## src/rtl/count_compare.sv

```systemverilog
// Pairs samples from a reference-counter stream (a) and an observed-counter stream (b),
// compares each pair bitwise and keeps match/mismatch statistics over NUM_TESTS pairs per run.
module count_compare #(
  parameter int NUM_TESTS = 100,
  parameter int WIDTH     = 8
) (
  input  logic             clk,
  input  logic             rst_n,
  input  logic             start,
  input  logic             a_valid,
  output logic             a_ready,
  input  logic [WIDTH-1:0] a_data,
  input  logic             b_valid,
  output logic             b_ready,
  input  logic [WIDTH-1:0] b_data,
  output logic [15:0]      match_cnt,
  output logic [15:0]      mismatch_cnt,
  output logic             error,
  output logic [15:0]      first_err_idx,
  output logic             done,
  output logic [1:0]       o_dbg_state
);

  // Handshake: a word moves on a rising edge where valid and ready are both 1;
  // ready never depends on valid, and a source keeps valid/data stable until taken.
  typedef enum logic [1:0] {
    ST_IDLE = 2'd0,
    ST_RUN  = 2'd1,
    ST_DONE = 2'd2
  } state_t;

  localparam logic [16:0] LP_NUM = 17'(NUM_TESTS);

  state_t           r_state;
  state_t           w_state_nxt;
  logic             r_a_full;
  logic             r_b_full;
  logic [WIDTH-1:0] r_a_data;
  logic [WIDTH-1:0] r_b_data;
  logic [15:0]      r_idx;
  logic [15:0]      r_match_cnt;
  logic [15:0]      r_mismatch_cnt;
  logic             r_error;
  logic [15:0]      r_first_err_idx;
  logic             r_done;

  logic             w_run;
  logic             w_pair_fire;
  logic             w_a_ready;
  logic             w_b_ready;
  logic             w_a_acc;
  logic             w_b_acc;
  logic             w_start_run;
  logic             w_equal;
  logic [16:0]      w_idx_inc;
  logic             w_last;

  assign w_run       = (r_state == ST_RUN);
  assign w_pair_fire = w_run & r_a_full & r_b_full;
  // A holding slot may reload in the same cycle its pair is consumed.
  assign w_a_ready   = w_run & (~r_a_full | w_pair_fire);
  assign w_b_ready   = w_run & (~r_b_full | w_pair_fire);
  assign w_a_acc     = a_valid & w_a_ready;
  assign w_b_acc     = b_valid & w_b_ready;
  assign w_start_run = start & (r_state != ST_RUN);
  assign w_equal     = (r_a_data == r_b_data);
  assign w_idx_inc   = {1'b0, r_idx} + 17'd1;
  assign w_last      = (w_idx_inc == LP_NUM);

  always_ff @(posedge clk or negedge rst_n) begin
    if (!rst_n) begin
      r_state <= ST_IDLE;
    end else begin
      r_state <= w_state_nxt;
    end
  end

  always_comb begin
    w_state_nxt = r_state;
    case (r_state)
      ST_IDLE: if (start) w_state_nxt = ST_RUN;
      ST_RUN:  if (w_pair_fire && w_last) w_state_nxt = ST_DONE;
      ST_DONE: if (start) w_state_nxt = ST_RUN;
      default: w_state_nxt = ST_IDLE;
    endcase
  end

  always_ff @(posedge clk or negedge rst_n) begin
    if (!rst_n) begin
      r_a_full        <= 1'b0;
      r_b_full        <= 1'b0;
      r_a_data        <= '0;
      r_b_data        <= '0;
      r_idx           <= '0;
      r_match_cnt     <= '0;
      r_mismatch_cnt  <= '0;
      r_error         <= 1'b0;
      r_first_err_idx <= '0;
      r_done          <= 1'b0;
    end else if (w_start_run) begin
      r_a_full        <= 1'b0;
      r_b_full        <= 1'b0;
      r_idx           <= '0;
      r_match_cnt     <= '0;
      r_mismatch_cnt  <= '0;
      r_error         <= 1'b0;
      r_first_err_idx <= '0;
      r_done          <= 1'b0;
    end else begin
      if (w_a_acc) begin
        r_a_full <= 1'b1;
        r_a_data <= a_data;
      end else if (w_pair_fire) begin
        r_a_full <= 1'b0;
      end
      if (w_b_acc) begin
        r_b_full <= 1'b1;
        r_b_data <= b_data;
      end else if (w_pair_fire) begin
        r_b_full <= 1'b0;
      end
      if (w_pair_fire) begin
        r_idx <= w_idx_inc[15:0];
        if (w_equal) begin
          if (r_match_cnt != 16'hFFFF) r_match_cnt <= r_match_cnt + 16'd1;
        end else begin
          if (r_mismatch_cnt != 16'hFFFF) r_mismatch_cnt <= r_mismatch_cnt + 16'd1;
          // Only the first mismatch of a run records its index.
          if (!r_error) begin
            r_error         <= 1'b1;
            r_first_err_idx <= r_idx;
          end
        end
        if (w_last) r_done <= 1'b1;
      end
    end
  end

  assign a_ready       = w_a_ready;
  assign b_ready       = w_b_ready;
  assign match_cnt     = r_match_cnt;
  assign mismatch_cnt  = r_mismatch_cnt;
  assign error         = r_error;
  assign first_err_idx = r_first_err_idx;
  assign done          = r_done;
  // 0 = IDLE, 1 = RUN, 2 = DONE
  assign o_dbg_state   = r_state;

endmodule

```

## config.mk

```make
export PLATFORM = asap7
export DESIGN_NAME = count_compare
export DESIGN_NICKNAME = d
export VERILOG_FILES = /design/src/rtl/count_compare.sv
export SDC_FILE = /design/constraint.sdc
export NUM_CORES = 1
export LEC_CHECK = 0
export BUFFER_PORTS_ARGS = -buffer_cell BUFx2_ASAP7_75t_R
export CAP_MARGIN = 20
export CELL_PAD_IN_SITES_DETAIL_PLACEMENT = 0
export CELL_PAD_IN_SITES_GLOBAL_PLACEMENT = 1
export CORE_AREA = 1 1 15.6 14.3
export CORNER = TC
export CTS_BUF_LIST = BUFx16f_ASAP7_75t_R
export DETAILED_ROUTE_END_ITERATION = 8
export DIE_AREA = 0 0 16.6 15.3
export HOLD_SLACK_MARGIN = 15.0
export PLACE_DENSITY_LB_ADDON = 0.05
export SLEW_MARGIN = 20
export SYNTH_ARGS = -nofsm -noshare
export SYNTH_HDL_FRONTEND = slang
export SYNTH_SLANG_ARGS = --single-unit
export TNS_END_PERCENT = 10
```

## constraint.sdc

```tcl
# times in ps, capacitances in fF
create_clock -name clk -period 630 [get_ports clk]
set_input_delay 31.5 -clock clk [delete_from_list [all_inputs] [get_ports clk]]
set_output_delay 31.5 -clock clk [all_outputs]
set_load 2 [all_outputs]
```

## asap7_excerpts/config.mk

```make
# Some lines of asap7/config.mk
# A value set with ?= is a default, which the design's own settings replace.
export DONT_USE_CELLS          = *x1p*_ASAP7* *xp*_ASAP7*
export DONT_USE_CELLS          += SDF* ICG*
export MIN_ROUTING_LAYER       ?= M2
export MIN_CLK_ROUTING_LAYER   ?= M4
export MAX_ROUTING_LAYER       ?= M7
```

## asap7_excerpts/tech.lef

```lef
# Some lines of asap7/lef/asap7_tech_1x_201209.lef
LAYER M1
  TYPE ROUTING ;
  DIRECTION VERTICAL ;
  PITCH 0.036 ;
  WIDTH 0.018 ;
END M1
LAYER M2
  TYPE ROUTING ;
  DIRECTION HORIZONTAL ;
  WIDTH 0.018 ;
  PITCH 0.045 0.036 ;
END M2
LAYER M3
  TYPE ROUTING ;
  DIRECTION VERTICAL ;
  PITCH 0.036 ;
  WIDTH 0.018 ;
END M3
LAYER M4
  TYPE ROUTING ;
  DIRECTION HORIZONTAL ;
  PITCH 0.048 ;
  WIDTH 0.024 ;
END M4
LAYER M5
  TYPE ROUTING ;
  DIRECTION VERTICAL ;
  PITCH 0.048 ;
  WIDTH 0.024 ;
END M5
LAYER M6
  TYPE ROUTING ;
  DIRECTION HORIZONTAL ;
  PITCH 0.064 ;
  WIDTH 0.032 ;
END M6
LAYER M7
  TYPE ROUTING ;
  DIRECTION VERTICAL ;
  PITCH 0.064 ;
  WIDTH 0.032 ;
  TYPE ROUTING ;
  DIRECTION VERTICAL ;
END M7
# Some lines of asap7/lef/asap7sc7p5t_28_R_1x_220121a.lef
SITE asap7sc7p5t
  CLASS CORE ;
  SIZE 0.054 BY 0.270 ;
END asap7sc7p5t
```

## asap7_excerpts/setRC.tcl

```tcl
# Some lines of asap7/setRC.tcl
# kohm/um and fF/um, for estimates until the routed wires are extracted.
set_layer_rc -layer M2 -resistance 4.62311E-02 -capacitance 1.84542E-01
set_layer_rc -layer M3 -resistance 3.63251E-02 -capacitance 1.53955E-01
set_layer_rc -layer M4 -resistance 2.03083E-02 -capacitance 1.89434E-01
set_layer_rc -layer M5 -resistance 1.93005E-02 -capacitance 1.71593E-01
set_layer_rc -layer M6 -resistance 1.18619E-02 -capacitance 1.76146E-01
set_layer_rc -layer M7 -resistance 1.25311E-02 -capacitance 1.47030E-01
set_wire_rc -signal -resistance 3.23151E-02 -capacitance 1.73323E-01
set_wire_rc -clock -resistance 5.13971E-02 -capacitance 1.44549E-01
```

## asap7_excerpts/cells.lib

```liberty
/* Excerpt of the cell library that the flow read, with its values unchanged. It holds, for a
   selection of cell families, the type with the most total area after synthesis of run 1. It also
   covers part of the worst setup path after layout of run 1. Some of that path's arcs have their
   delay table, with only the index points near the path's slews and loads. Where several tables fit
   an arc's edges, the slowest sets its delay; tables that set no delay on this path are left out.
   Units and nominal conditions, the same in each file, are given once. Other cells, attributes and
   tables are omitted. */
/* asap7/lib/NLDM/asap7sc7p5t_AO_RVT_TT_nldm_211120.lib.gz */
library (asap7sc7p5t_AO_RVT_TT_nldm_211120) {
  delay_model : table_lookup;
  capacitive_load_unit (1,ff);
  leakage_power_unit : "1pW";
  time_unit : "1ps";
  voltage_unit : "1V";
  nom_temperature : 25;
  nom_voltage : 0.7;
  operating_conditions (PVT_0P7V_25C) {
    process : 1;
    temperature : 25;
    voltage : 0.7;
  }
  cell (AO21x1_ASAP7_75t_R) {
    area : 0.08748;
    leakage_power () {
      value : 121.333;
    }
    pin (Y) {
      direction : output;
      function : "(A1 * A2) + (B)";
    }
    pin (A1) {
      direction : input;
      capacitance : 0.556025;
      rise_capacitance : 0.556025;
      fall_capacitance : 0.547479;
    }
    pin (A2) {
      direction : input;
      capacitance : 0.57002;
      rise_capacitance : 0.57002;
      fall_capacitance : 0.56961;
    }
    pin (B) {
      direction : input;
      capacitance : 0.570737;
      rise_capacitance : 0.56451;
      fall_capacitance : 0.570737;
    }
  }
}
/* asap7/lib/NLDM/asap7sc7p5t_INVBUF_RVT_TT_nldm_220122.lib.gz */
library (asap7sc7p5t_INVBUF_RVT_TT_nldm_211120) {
  cell (INVx1_ASAP7_75t_R) {
    area : 0.04374;
    leakage_power () {
      value : 51.1588;
    }
    pin (Y) {
      direction : output;
      function : "!A";
    }
    pin (A) {
      direction : input;
      capacitance : 0.619928;
      rise_capacitance : 0.619928;
      fall_capacitance : 0.619647;
    }
  }
}
/* asap7/lib/NLDM/asap7sc7p5t_OA_RVT_TT_nldm_211120.lib.gz */
library (asap7sc7p5t_OA_RVT_TT_nldm_211120) {
  lu_table_template (delay_template_7x7_x1) {
    variable_1 : input_net_transition;
    variable_2 : total_output_net_capacitance;
  }
  cell (OA21x2_ASAP7_75t_R) {
    area : 0.10206;
    pin (Y) {
      direction : output;
      function : "(A1 * B) + (A2 * B)";
      timing () {
        related_pin : "A2";
        timing_sense : positive_unate;
        timing_type : combinational;
        cell_rise (delay_template_7x7_x1) {
          index_1 ("10, 20, 40");
          index_2 ("1.44, 2.88, 5.76");
          values ( \
            "21.9589, 25.6327, 31.9927", \
            "25.0815, 28.7889, 35.1427", \
            "30.4579, 34.2161, 40.6171" \
          );
        }
      }
    }
    pin (A1) {
      direction : input;
      capacitance : 0.554684;
      rise_capacitance : 0.547145;
      fall_capacitance : 0.554684;
    }
    pin (A2) {
      direction : input;
      capacitance : 0.584891;
      rise_capacitance : 0.583924;
      fall_capacitance : 0.584891;
    }
    pin (B) {
      direction : input;
      capacitance : 0.572654;
      rise_capacitance : 0.572654;
      fall_capacitance : 0.565111;
    }
  }
}
/* asap7/lib/NLDM/asap7sc7p5t_SEQ_RVT_TT_nldm_220123.lib */
library (asap7sc7p5t_SEQ_RVT_TT_nldm_220123) {
  lu_table_template (delay_template_7x7) {
    variable_1 : input_net_transition;
    variable_2 : total_output_net_capacitance;
  }
  cell (DFFASRHQNx1_ASAP7_75t_R) {
    area : 0.37908;
    leakage_power () {
      value : 288.555;
    }
    pin (QN) {
      direction : output;
      function : "IQN";
      timing () {
        related_pin : "CLK";
        timing_sense : non_unate;
        timing_type : rising_edge;
        cell_fall (delay_template_7x7) {
          index_1 ("10, 20, 40");
          index_2 ("2.88, 5.76, 11.52");
          values ( \
            "68.9454, 82.3745, 103.994", \
            "72.3062, 85.7377, 107.359", \
            "77.9739, 91.4094, 113.046" \
          );
        }
      }
    }
    pin (CLK) {
      direction : input;
      capacitance : 0.462899;
      rise_capacitance : 0.462899;
      fall_capacitance : 0.461096;
    }
    pin (D) {
      direction : input;
      capacitance : 0.561679;
      rise_capacitance : 0.561679;
      fall_capacitance : 0.558755;
    }
    pin (RESETN) {
      direction : input;
      capacitance : 0.73979;
      rise_capacitance : 0.73979;
      fall_capacitance : 0.737324;
    }
    pin (SETN) {
      direction : input;
      capacitance : 1.07945;
      rise_capacitance : 1.07724;
      fall_capacitance : 1.07945;
    }
    ff (IQN,IQNN) {
      clear : "!SETN";
      clocked_on : "CLK";
      next_state : "!D";
      preset : "!RESETN";
    }
  }
}
/* asap7/lib/NLDM/asap7sc7p5t_SIMPLE_RVT_TT_nldm_211120.lib.gz */
library (asap7sc7p5t_SIMPLE_RVT_TT_nldm_211120) {
  lu_table_template (delay_template_7x7_x1) {
    variable_1 : input_net_transition;
    variable_2 : total_output_net_capacitance;
  }
  cell (AND5x1_ASAP7_75t_R) {
    area : 0.11664;
    pin (Y) {
      direction : output;
      function : "(A * B * C * D * E)";
      timing () {
        related_pin : "C";
        timing_sense : positive_unate;
        timing_type : combinational;
        cell_rise (delay_template_7x7_x1) {
          index_1 ("5, 10, 20");
          index_2 ("5.76, 11.52");
          values ( \
            "59.0264, 82.5559", \
            "60.15, 83.6899", \
            "62.0912, 85.6268" \
          );
        }
      }
    }
    pin (A) {
      direction : input;
      capacitance : 0.515454;
      rise_capacitance : 0.513543;
      fall_capacitance : 0.515454;
    }
    pin (B) {
      direction : input;
      capacitance : 0.467662;
      rise_capacitance : 0.467662;
      fall_capacitance : 0.45698;
    }
    pin (C) {
      direction : input;
      capacitance : 0.466734;
      rise_capacitance : 0.466734;
      fall_capacitance : 0.454886;
    }
    pin (D) {
      direction : input;
      capacitance : 0.468173;
      rise_capacitance : 0.468173;
      fall_capacitance : 0.455267;
    }
    pin (E) {
      direction : input;
      capacitance : 0.505024;
      rise_capacitance : 0.505024;
      fall_capacitance : 0.491115;
    }
  }
  cell (OR5x1_ASAP7_75t_R) {
    area : 0.11664;
    pin (Y) {
      direction : output;
      function : "(A) + (B) + (C) + (D) + (E)";
      timing () {
        related_pin : "A";
        timing_sense : positive_unate;
        timing_type : combinational;
        cell_fall (delay_template_7x7_x1) {
          index_1 ("40, 80, 160");
          index_2 ("1.44, 2.88, 5.76, 11.52");
          values ( \
            "49.4377, 56.6735, 68.7139, 89.2753", \
            "58.7202, 66.1094, 78.1715, 98.5103", \
            "72.0429, 79.4528, 91.5553, 112.456" \
          );
        }
      }
    }
    pin (A) {
      direction : input;
      capacitance : 0.516661;
      rise_capacitance : 0.516661;
      fall_capacitance : 0.515297;
    }
    pin (B) {
      direction : input;
      capacitance : 0.469667;
      rise_capacitance : 0.458156;
      fall_capacitance : 0.469667;
    }
    pin (C) {
      direction : input;
      capacitance : 0.468006;
      rise_capacitance : 0.456165;
      fall_capacitance : 0.468006;
    }
    pin (D) {
      direction : input;
      capacitance : 0.468636;
      rise_capacitance : 0.457041;
      fall_capacitance : 0.468636;
    }
    pin (E) {
      direction : input;
      capacitance : 0.505944;
      rise_capacitance : 0.493509;
      fall_capacitance : 0.505944;
    }
  }
  cell (XNOR2x2_ASAP7_75t_R) {
    area : 0.16038;
    pin (Y) {
      direction : output;
      function : "(A * B) + (!A * !B)";
      timing () {
        related_pin : "B";
        timing_sense : negative_unate;
        timing_type : combinational;
        when : "!A";
        cell_rise (delay_template_7x7_x1) {
          index_1 ("5, 10, 20");
          index_2 ("1.44, 2.88");
          values ( \
            "28.2009, 31.5034", \
            "29.7374, 33.0178", \
            "32.7222, 36.0274" \
          );
        }
      }
    }
    pin (A) {
      direction : input;
      capacitance : 0.972655;
      rise_capacitance : 0.968393;
      fall_capacitance : 0.972655;
    }
    pin (B) {
      direction : input;
      capacitance : 0.940348;
      rise_capacitance : 0.940348;
      fall_capacitance : 0.83577;
    }
  }
}
```

### Word level (Yosys, flattened, before mapping)

Cells that the tools add are included.

* bits in registers: 86
* output and inout port bits: 54
* logic and storage cells: 83

* $add $sub $neg: 3
* eq/ne operators: 11
* multiplexer cells: 28
* bitwise operators: 12
* reduce and logical (&&, ||, !) cells: 18

Operators by type and width (count)
* $mux W16: 14
* $add A16 B1 Y16 const B: 2
* $ne A16 B16 Y1 const B: 2
* $add A16 B1 Y17 const B: 1
* $eq A17 B7 Y1 const B: 1
* $mux W1: 11
* $reduce_and A2 Y1: 5
* $reduce_bool A2 Y1: 5
* $reduce_and A3 Y1: 3
* $eq A8 B8 Y1: 1
* $ne A2 B1 Y1 const B: 4
* $and A1 B1 Y1: 7
* $reduce_bool A3 Y1: 2
* $mux W2: 2
* $pmux W2 S2: 1
* $not A1 Y1: 3
* $eq A2 B1 Y1 const B: 1
* $eq A2 B2 Y1 const B: 1
* $logic_not A2 Y1: 1
* $ne A2 B2 Y1 const B: 1
* $or A1 B1 Y1: 2
* $reduce_or A2 Y1: 1
* $logic_and A1 B1 Y1: 1

### Logic depth before layout (Yosys ltp)

Gate-level depths: netlist of run 1.

* depth in word-level cells: 8
* mapped depth: 8
* gate-level depth less buffers: 6

### Worst setup path after synthesis of run 1

No wires, ideal clock.

* path type: reg-to-reg
* start: register r_match_cnt[0], in the netlist match_cnt[0]
* end: register r_match_cnt[6], in the netlist match_cnt[6]
* library setup time: 8.5 ps
* arrival: 351.7 ps
* data required time: 621.5 ps
* slack: 269.8 ps
* stages on the path, launching flop included: 8
* cell sequence: DFFASRHQNx1 > OR5x1 > OR5x1 > OR5x1 > AND2x4 > BUFx6f > AO21x1 > OA211x2

* cells in the longest elaborated chain, start to end: 5

RTL lines
* from (decl): line 41 `logic [15:0] r_match_cnt;`
* from (signal assigned): line 125 `if (r_match_cnt != 16'hFFFF) r_match_cnt <= r_match_cnt + 16'd1;`
* $add A16 B1 Y16: line 125
* $mux W16: line 125
* $mux W16: line 124 `if (w_equal) begin`
* $mux W16: line 122 `if (w_pair_fire) begin`
* $mux W16: line 100 `end else if (w_start_run) begin`

Several ways; a longest one is shown, not always the timed one. The select of a mux whose other input is x is not followed.
A chain may end at the register's enable or synchronous reset.

### Worst setup path in the final report of run 1

* start: register r_idx[0]
* end: register r_done, in the netlist done

* cells in the longest elaborated chain, start to end: 4

RTL lines
* from (decl): line 40 `logic [15:0] r_idx;`
* from (signal assigned): line 123 `r_idx <= w_idx_inc[15:0];`
* $add A16 B1 Y17: line 67 `assign w_idx_inc = {1'b0, r_idx} + 17'd1;`
* $eq A17 B7 Y1: line 68 `assign w_last = (w_idx_inc == LP_NUM);`
* $reduce_bool A2 Y1 (no source line)
* $reduce_and A2 Y1 (no source line)
* to (signal assigned): line 99 `r_done <= 1'b0;`
* to (signal assigned): line 108 `r_done <= 1'b0;`
* to (signal assigned): line 134 `if (w_last) r_done <= 1'b1;`
* to (decl): line 45 `logic r_done;`

No other way between the ends.

### Cells and area after synthesis of run 1, for the excerpt's cell types

Instances and area
* DFFASRHQNx1: count 86, total area 32.601 µm²
* AO21x1: count 50, total area 4.374 µm²
* INVx1: count 67, total area 2.931 µm²
* XNOR2x2: count 9, total area 1.443 µm²
* OR5x1: count 7, total area 0.816 µm²
* OA21x2: count 6, total area 0.612 µm²
* AND5x1: count 3, total area 0.350 µm²
* other types (24): count 221, total area 22.234 µm²
* all cells: count 449, total area 65.362 µm²

### Slew, load and delay along the final worst setup path of run 1

Extracted parasitics: loads include the wires, and delays are computed at the effective capacitance, not at the whole load.

* path type: reg-to-reg
* launch clock arrival: 47.8 ps

Arcs
* DFFASRHQNx1: pins CLK -> QN, edge in and out rise -> fall, wire delay to the input 0.0 ps, input slew 11.2 ps, load 6.13 fF, arc delay 83.8 ps
* OR5x1: pins A -> Y, edge in and out fall -> fall, wire delay to the input 0.8 ps, input slew 60.5 ps, load 4.58 fF, arc delay 68.3 ps
* OR4x1: pins C -> Y, edge in and out fall -> fall, wire delay to the input 0.7 ps, input slew 46.0 ps, load 8.39 fF, arc delay 74.0 ps
* OR3x1: pins B -> Y, edge in and out fall -> fall, wire delay to the input 1.2 ps, input slew 68.9 ps, load 0.97 fF, arc delay 41.6 ps
* XNOR2x2: pins B -> Y, edge in and out fall -> rise, wire delay to the input 0.1 ps, input slew 14.8 ps, load 1.61 fF, arc delay 31.5 ps
* AND5x1: pins C -> Y, edge in and out rise -> rise, wire delay to the input 0.1 ps, input slew 13.8 ps, load 2.63 fF, arc delay 48.0 ps
* OA21x2: pins A2 -> Y, edge in and out rise -> rise, wire delay to the input 0.3 ps, input slew 32.7 ps, load 0.62 fF, arc delay 26.4 ps

* arrival: 424.5 ps
* data required time: 659.0 ps
* slack: 234.5 ps

==> results of run 1 <==
## power groups by stage
| stage | logic, mW | registers, mW | clock network, mW |
|---|---|---|---|
| after detailed placement | 0.175 | 0.186 | 0 |
| after CTS | 0.177 | 0.184 | 0.171 |
| after global placement | 0.174 | 0.186 | 0 |
| after floorplan | 0.156 | 0.180 | 0 |
| final | 0.176 | 0.184 | 0.168 |
| after global routing | 0.186 | 0.186 | 0.176 |
## metal layers
layer  vias up  wire length [um]  share of wire [%]
M1        1767                 -                  -
M4          53                85                6.0
M3         199               670                 48
M5           0                40                2.8
M7           -                 0                  0
M6           0                 0                  0
M2        2684               612                 43
## registers in the layout (all words and copies together) (netlist names)
signal	flops
o_dbg_state	2
r_b_data	8
mismatch_cnt	16
r_a_full	1
done	1
match_cnt	16
r_a_data	8
r_idx	16
error	1
r_b_full	1
first_err_idx	16
## how the worst max path moves through the flow
stage | start | to | slack (ps) | cells past startpoint
floorplan | match_cnt[0] | match_cnt[6] | 270 | 7
global placement | r_idx[0] | done | 241 | 6
detailed placement | r_idx[0] | done | 239 | 6
CTS | o_dbg_state[0] | first_err_idx[11] | 238 | 6
global route | o_dbg_state[0] | first_err_idx[11] | 218 | 6
finish | r_idx[0] | done | 234 | 6
## placed cells by master (no fill, tap or decap), types with 2 or more instances in the layout
cell type / synthesis / final
AO21x1: 50 / 50
OAI22x1: 7 / 7
OA21x2: 6 / 6
NOR2x1: 26 / 26
OA211x2: 10 / 10
OR4x1: 10 / 10
BUFx16f: 0 / 9
INVx1: 67 / 69
INVx3: 0 / 3
OR3x1: 22 / 22
DFFASRHQNx1: 86 / 86
AO221x1: 4 / 4
BUFx3: 1 / 2
OAI21x1: 18 / 18
OR5x1: 7 / 7
INVx2: 0 / 2
AND3x1: 25 / 25
BUFx2: 18 / 91
XOR2x2: 9 / 9
AO32x1: 5 / 5
AOI21x1: 3 / 3
AND2x2: 21 / 21
NAND2x1: 14 / 14
XNOR2x2: 9 / 9
TIEHIx1: 1 / 86
OR2x2: 13 / 13
AND5x1: 3 / 3
AND4x1: 6 / 6
NOR3x1: 3 / 3
## metrics by stage
step,total power [mW],utilization [%],worst slack [ps],cell area (um2)
2_1_floorplan,0.3369,-,269.8,69.08
3_3_place_gp,0.3598,40.28,241.4,75.83
3_5_place_dp,0.3611,40.28,239.0,75.83
4_1_cts,0.5327,42.74,237.8,80.45
5_1_grt,0.5482,42.74,217.9,80.45
6_report,0.5278,42.74,234.5,80.45
## logic make-up after synthesis
family / after synthesis
other: 1
AOI/OAI and AO/OA: 105
DFF: 86
and+or+nand+nor: 151
buffers and inverters: 87
xor gates and xnor gates: 19
## cell type report
type,count,area [um2]
Fill cell,1010,107.8
Sequential cell,86,32.60
Multi-Input combinational cell,275,28.24
Timing Repair Buffer,93,6.809
Tie cell,86,3.762
Inverter,67,2.931
Clock buffer,9,2.887
Tap cell,96,2.799
Clock inverter,7,0.4228
==> flow_summary.json, run 1 <==
{
  "status": "finished, final reports clean",
  "die_h_um": 15.30,
  "cts_setup_buffers": 0,
  "worst-r2r-setup-slack_ps": 234,
  "slew-limit-headroom_pct": 29.41,
  "cp.required_ps": 659,
  "use_m2_pct": 16.27,
  "ys_types": 31,
  "rsz0062_at_grt": "no",
  "gr-usage-all-layers_pct": 6.911,
  "cts_htree_levels": 3,
  "grt-ovfl-total": 0,
  "setup_violations": 0,
  "critical_path_arrival_ps": 425,
  "min_path_type": "in -> async",
  "slowest_delay_ps": 84,
  "initial_core_util_pct": 34.72,
  "cp_max_fo": 10,
  "crit_chain": "OR5x1 > OR4x1 > OR3x1 > XNOR2x2 > AND5x1 > OA21x2",
  "wirelength_mm": 1.408,
  "worst_setup_path_end_kind": "register",
  "rows": 48,
  "port_buffers": 74,
  "clkTransAtPathRegs_ps": 11,
  "skew_ps": 4.069,
  "finalCritPeriodShare_pct": 62.78,
  "power_switching_uw": 189.3,
  "clk_latency_ps": 49,
  "dr.pass1.iters": 2,
  "netlist.top_cell.by_area": "DFFASRHQNx1",
  "power.share.combinational_pct": 33.4,
  "ir_drop_v": 0.001941,
  "diodes": 0,
  "wire_per_inst_um": 1.958,
  "grt_use_m3_pct": 13.38,
  "synth_seq_area_share_pct": 49.88,
  "synthAdderAreaFrac_pct": 0,
  "drc": 0,
  "p_leak_nw": 61.85,
  "ctsResizeCount": 0,
  "reg2reg_from": "r_idx[0]",
  "netlist_instances": 449,
  "critPathLaunchType": "register",
  "synth_area_leaders": "DFFASRHQNx1 (50%), AO21x1 (6.7%), INVx1 (4.5%), NOR2x1 (3.5%), AND3x1 (3.3%)",
  "yosysWarnings": 1,
  "ctsHoldBuffers": 18,
  "powerDensity_mw_per_mm2": 6560,
  "synth-main-ff-cell": "DFFASRHQNx1",
  "synthXorXnorAreaFrac_pct": 4.684,
  "worst_pin_slew_ps": 225.9,
  "grt_pass1_wl_mm": 2.215,
  "core-area_um2": 188.3,
  "fin_nets": 639,
  "yosys.area.top_type_share_pct": 49.88,
  "crit_family": "simple AND/OR/NAND/NOR gates",
  "synth_seq_cells": 86,
  "synth_most_common_cell": "DFFASRHQNx1",
  "drive_gt1_share_pct": 28.57,
  "maxCapViolCount": 0,
  "path_buf_inv": 0,
  "pwr-share-seq_pct": 34.9,
  "power.internal_uw": 338.4,
  "hpwl_mm": 1.008,
  "finalCriticalPeriod_ps": 395.5,
  "slew_viol_final": 0,
  "via_per_inst": 6.541,
  "area_growth_pct": 23.09,
  "root_buffer": "BUFx16f",
  "timing.rr.end": "done",
  "grt_use_m4_pct": 2.469,
  "swShare_pct": 35.86,
  "initialDrtViolationCount": 90,
  "synth_commonest_cells": "DFFASRHQNx1 (86), INVx1 (67), AO21x1 (50)",
  "rr_worst_depth": 6,
  "instances_no_fill": 719,
  "syn_avg_cell_area_um2": 0.1456,
  "setup_tns_ps": 0,
  "critPathKind": "reg -> reg",
  "fp.dieW_um": 16.60,
  "critPathSlowestCell": "DFFASRHQNx1",
  "dieArea_um2": 254.0,
  "syn-cell-area_um2": 65.36,
  "dpl.cell_count": 685,
  "grt_busiest_layer": "M2",
  "hold_ws_ps": 16.31,
  "pwr-share-clk_pct": 31.8,
  "synth_simple_gate_area_share_pct": 21.44,
  "via_count": 4703,
  "synth-compound-area-share_pct": 17.09,
  "io_pins": 75,
  "tritoncts": "built",
  "grt_pass1_vias": 4455,
  "numCtsBuffers": 9,
  "cts_buffer_depth": 2,
  "antenna_left": 0,
  "async_flop_share_pct": 100.0,
  "synth_comb_area_leader": "simple AND/OR/NAND/NOR gates",
  "hold_violations": 0,
  "cts.sinks": 86,
  "grt_max_degree": 47,
  "place.gp.congestion": 0.5623,
  "max_freq_mhz": 2528
}
Note: power is estimated with default switching activity, not from simulation.
==> run 2, diff against run 1 <==
==> constraint.sdc (replaced) <==
# times in ps, capacitances in fF
create_clock -name clk -period 370 [get_ports clk]
set_input_delay 18.5 -clock clk [delete_from_list [all_inputs] [get_ports clk]]
set_output_delay 18.5 -clock clk [all_outputs]
set_load 2 [all_outputs]
==> run 2 against run 1 <==
Net effect:
- sequential cell count did not move
- non-clock buffer count rose by 42
- first-iteration DRC count fell by 10%
- setup slack got worse by 210 ps
- die area did not move
- clock-buffer cell count did not move
- core utilization rose by 1.8 points
==> flow_summary.json, run 2 (synthesis gave the netlist of run 1 again) <==
{
  "place.gp.congestion": 0.5383,
  "worst_setup_path_end_kind": "register",
  "cts_setup_buffers": 0,
  "layout_commonest_cell": "BUFx2",
  "path_buf_inv": 2,
  "grt_max_degree": 52,
  "critPathLaunchType": "register",
  "slew-limit-headroom_pct": 43.38,
  "clkTransAtPathRegs_ps": 12,
  "rsz0062_at_grt": "no",
  "cts_buffer_depth": 2,
  "initial_core_util_pct": 34.72,
  "slowest_delay_ps": 70,
  "hold_ws_ps": 9.938,
  "powerDensity_mw_per_mm2": 10940,
  "max_freq_mhz": 2867,
  "grt_pass1_wl_mm": 2.295,
  "setup_violations": 0,
  "numCtsBuffers": 9,
  "fillers": 998,
  "p_leak_nw": 67.28,
  "diodes": 0,
  "maxCapViolCount": 0,
  "fp.dieW_um": 16.60,
  "io_pins": 75,
  "dr.pass1.iters": 4,
  "skew_ps": 4.278,
  "drive_gt1_share_pct": 32.68,
  "dieArea_um2": 254.0,
  "gr-usage-all-layers_pct": 7.098,
  "critical_path_arrival_ps": 377,
  "core-area_um2": 188.3,
  "via_per_inst": 6.414,
  "crit_chain": "INVx1 > AND4x1 > OAI21x1 > NOR2x1 > BUFx3 > AO21x1",
  "tritoncts": "built",
  "swShare_pct": 35.48,
  "min_path_type": "in -> async",
  "pwr-share-clk_pct": 30.6,
  "crit_family": "simple AND/OR/NAND/NOR gates",
  "port_buffers": 74,
  "power.internal_uw": 591.7,
  "hpwl_mm": 1.047,
  "root_buffer": "BUFx16f",
  "power_switching_uw": 325.4,
  "ir_drop_v": 0.003846,
  "cts.sinks": 86,
  "via_count": 4875,
  "critPathKind": "reg -> reg",
  "die_h_um": 15.30,
  "grt_pass1_vias": 4558,
  "initialDrtViolationCount": 81,
  "hold_violations": 0,
  "antenna_left": 0,
  "worst_pin_slew_ps": 181.2,
  "ctsResizeCount": 0,
  "fin_nets": 681,
  "wire_per_inst_um": 1.888,
  "cts_htree_levels": 3,
  "rows": 48,
  "area_growth_pct": 28.22,
  "cp.required_ps": 399,
  "finalCritPeriodShare_pct": 94.25,
  "clk_latency_ps": 49,
  "critPathSlowestCell": "AND4x1",
  "drc": 0,
  "layout_common_cells": "BUFx2 (109), DFFASRHQNx1 (86), TIEHIx1 (86)",
  "cp_max_fo": 12,
  "slew_viol_final": 0,
  "setup_tns_ps": 0,
  "grt-ovfl-total": 0,
  "power_uw": 917.1,
  "power.share.combinational_pct": 36.6,
  "wirelength_mm": 1.435,
  "pwr-share-seq_pct": 32.8,
  "finalCriticalPeriod_ps": 348.7,
  "status": "finished, final reports clean"
}
-- run 2: worst paths after layout --
path / startpoint / end / slack (ps) / depth (start not counted)
worst max-delay path: r_b_full / first_err_idx[6] / 21 / 6
worst min-delay path: rst_n / match_cnt[13] / 10 / 2
worst max register to register: r_b_full / first_err_idx[6] / 21 / 6
worst min register to register: error / error / 58 / 1
max in group asynchronous: rst_n / match_cnt[2] / 263 / 3
min in group clk: a_data[5] / r_a_data[5] / 25 / 4
-- run 2: final cells by class --
type / count / area, um2 / share of cell area (%)
Sequential cell: 86 / 32.60 / 38.90
Multi-Input combinational cell: 275 / 28.24 / 33.70
Timing Repair Buffer: 135 / 10.28 / 12.27
Tie cell: 86 / 3.762 / 4.489
Inverter: 67 / 2.931 / 3.497
Clock buffer: 9 / 2.887 / 3.445
Tap cell: 96 / 2.799 / 3.340
Clock inverter: 6 / 0.3062 / 0.3653
-- run 2: layer usage --
layer	routed length, um	vias up	GRT usage [%]	share of wire [%]
M7	0	-	0	0
M6	0	0	0	0
M5	36	0	1.634	2.5
M4	98	51	2.545	6.8
M3	681	215	13.74	47
M2	618	2759	16.78	43
M1	-	1850	-	-
-- run 2: timing repair --
item | CTS | global route
hold buffers | 36 | 0
endpoints found under the hold margin | 69 | 0
setup endpoints to repair | 0 | 0
-- run 2: worst register-to-register path, stage delays in order, from the launching register on --
cell and delay [ps]:
DFFASRHQNx1 65, INVx1 22, AND4x1 70, OAI21x1 48, NOR2x1 61, BUFx3 41
AO21x1 20
-- run 2: power groups by stage --
stage,Combinational [mW],Clock [mW],Sequential [mW]
global route,0.354,0.294,0.304
finish,0.336,0.280,0.301
global placement,0.329,0,0.305
floorplan,0.266,0,0.307
detailed placement,0.330,0,0.305
CTS,0.337,0.286,0.302
-- run 2: stage by stage --
stage / util [%] / setup WS, ps / instance area [um2] / instances
final: 44.52 / 21.26 / 83.81 / 760
after global routing: 44.52 / 6.406 / 83.81 / 760
after CTS: 44.52 / 17.01 / 83.81 / 760
after detailed placement: 41.43 / 25.87 / 77.99 / 709
after global placement: 41.43 / 27.09 / 77.99 / 709
after floorplan: - / 9.781 / 69.08 / 534
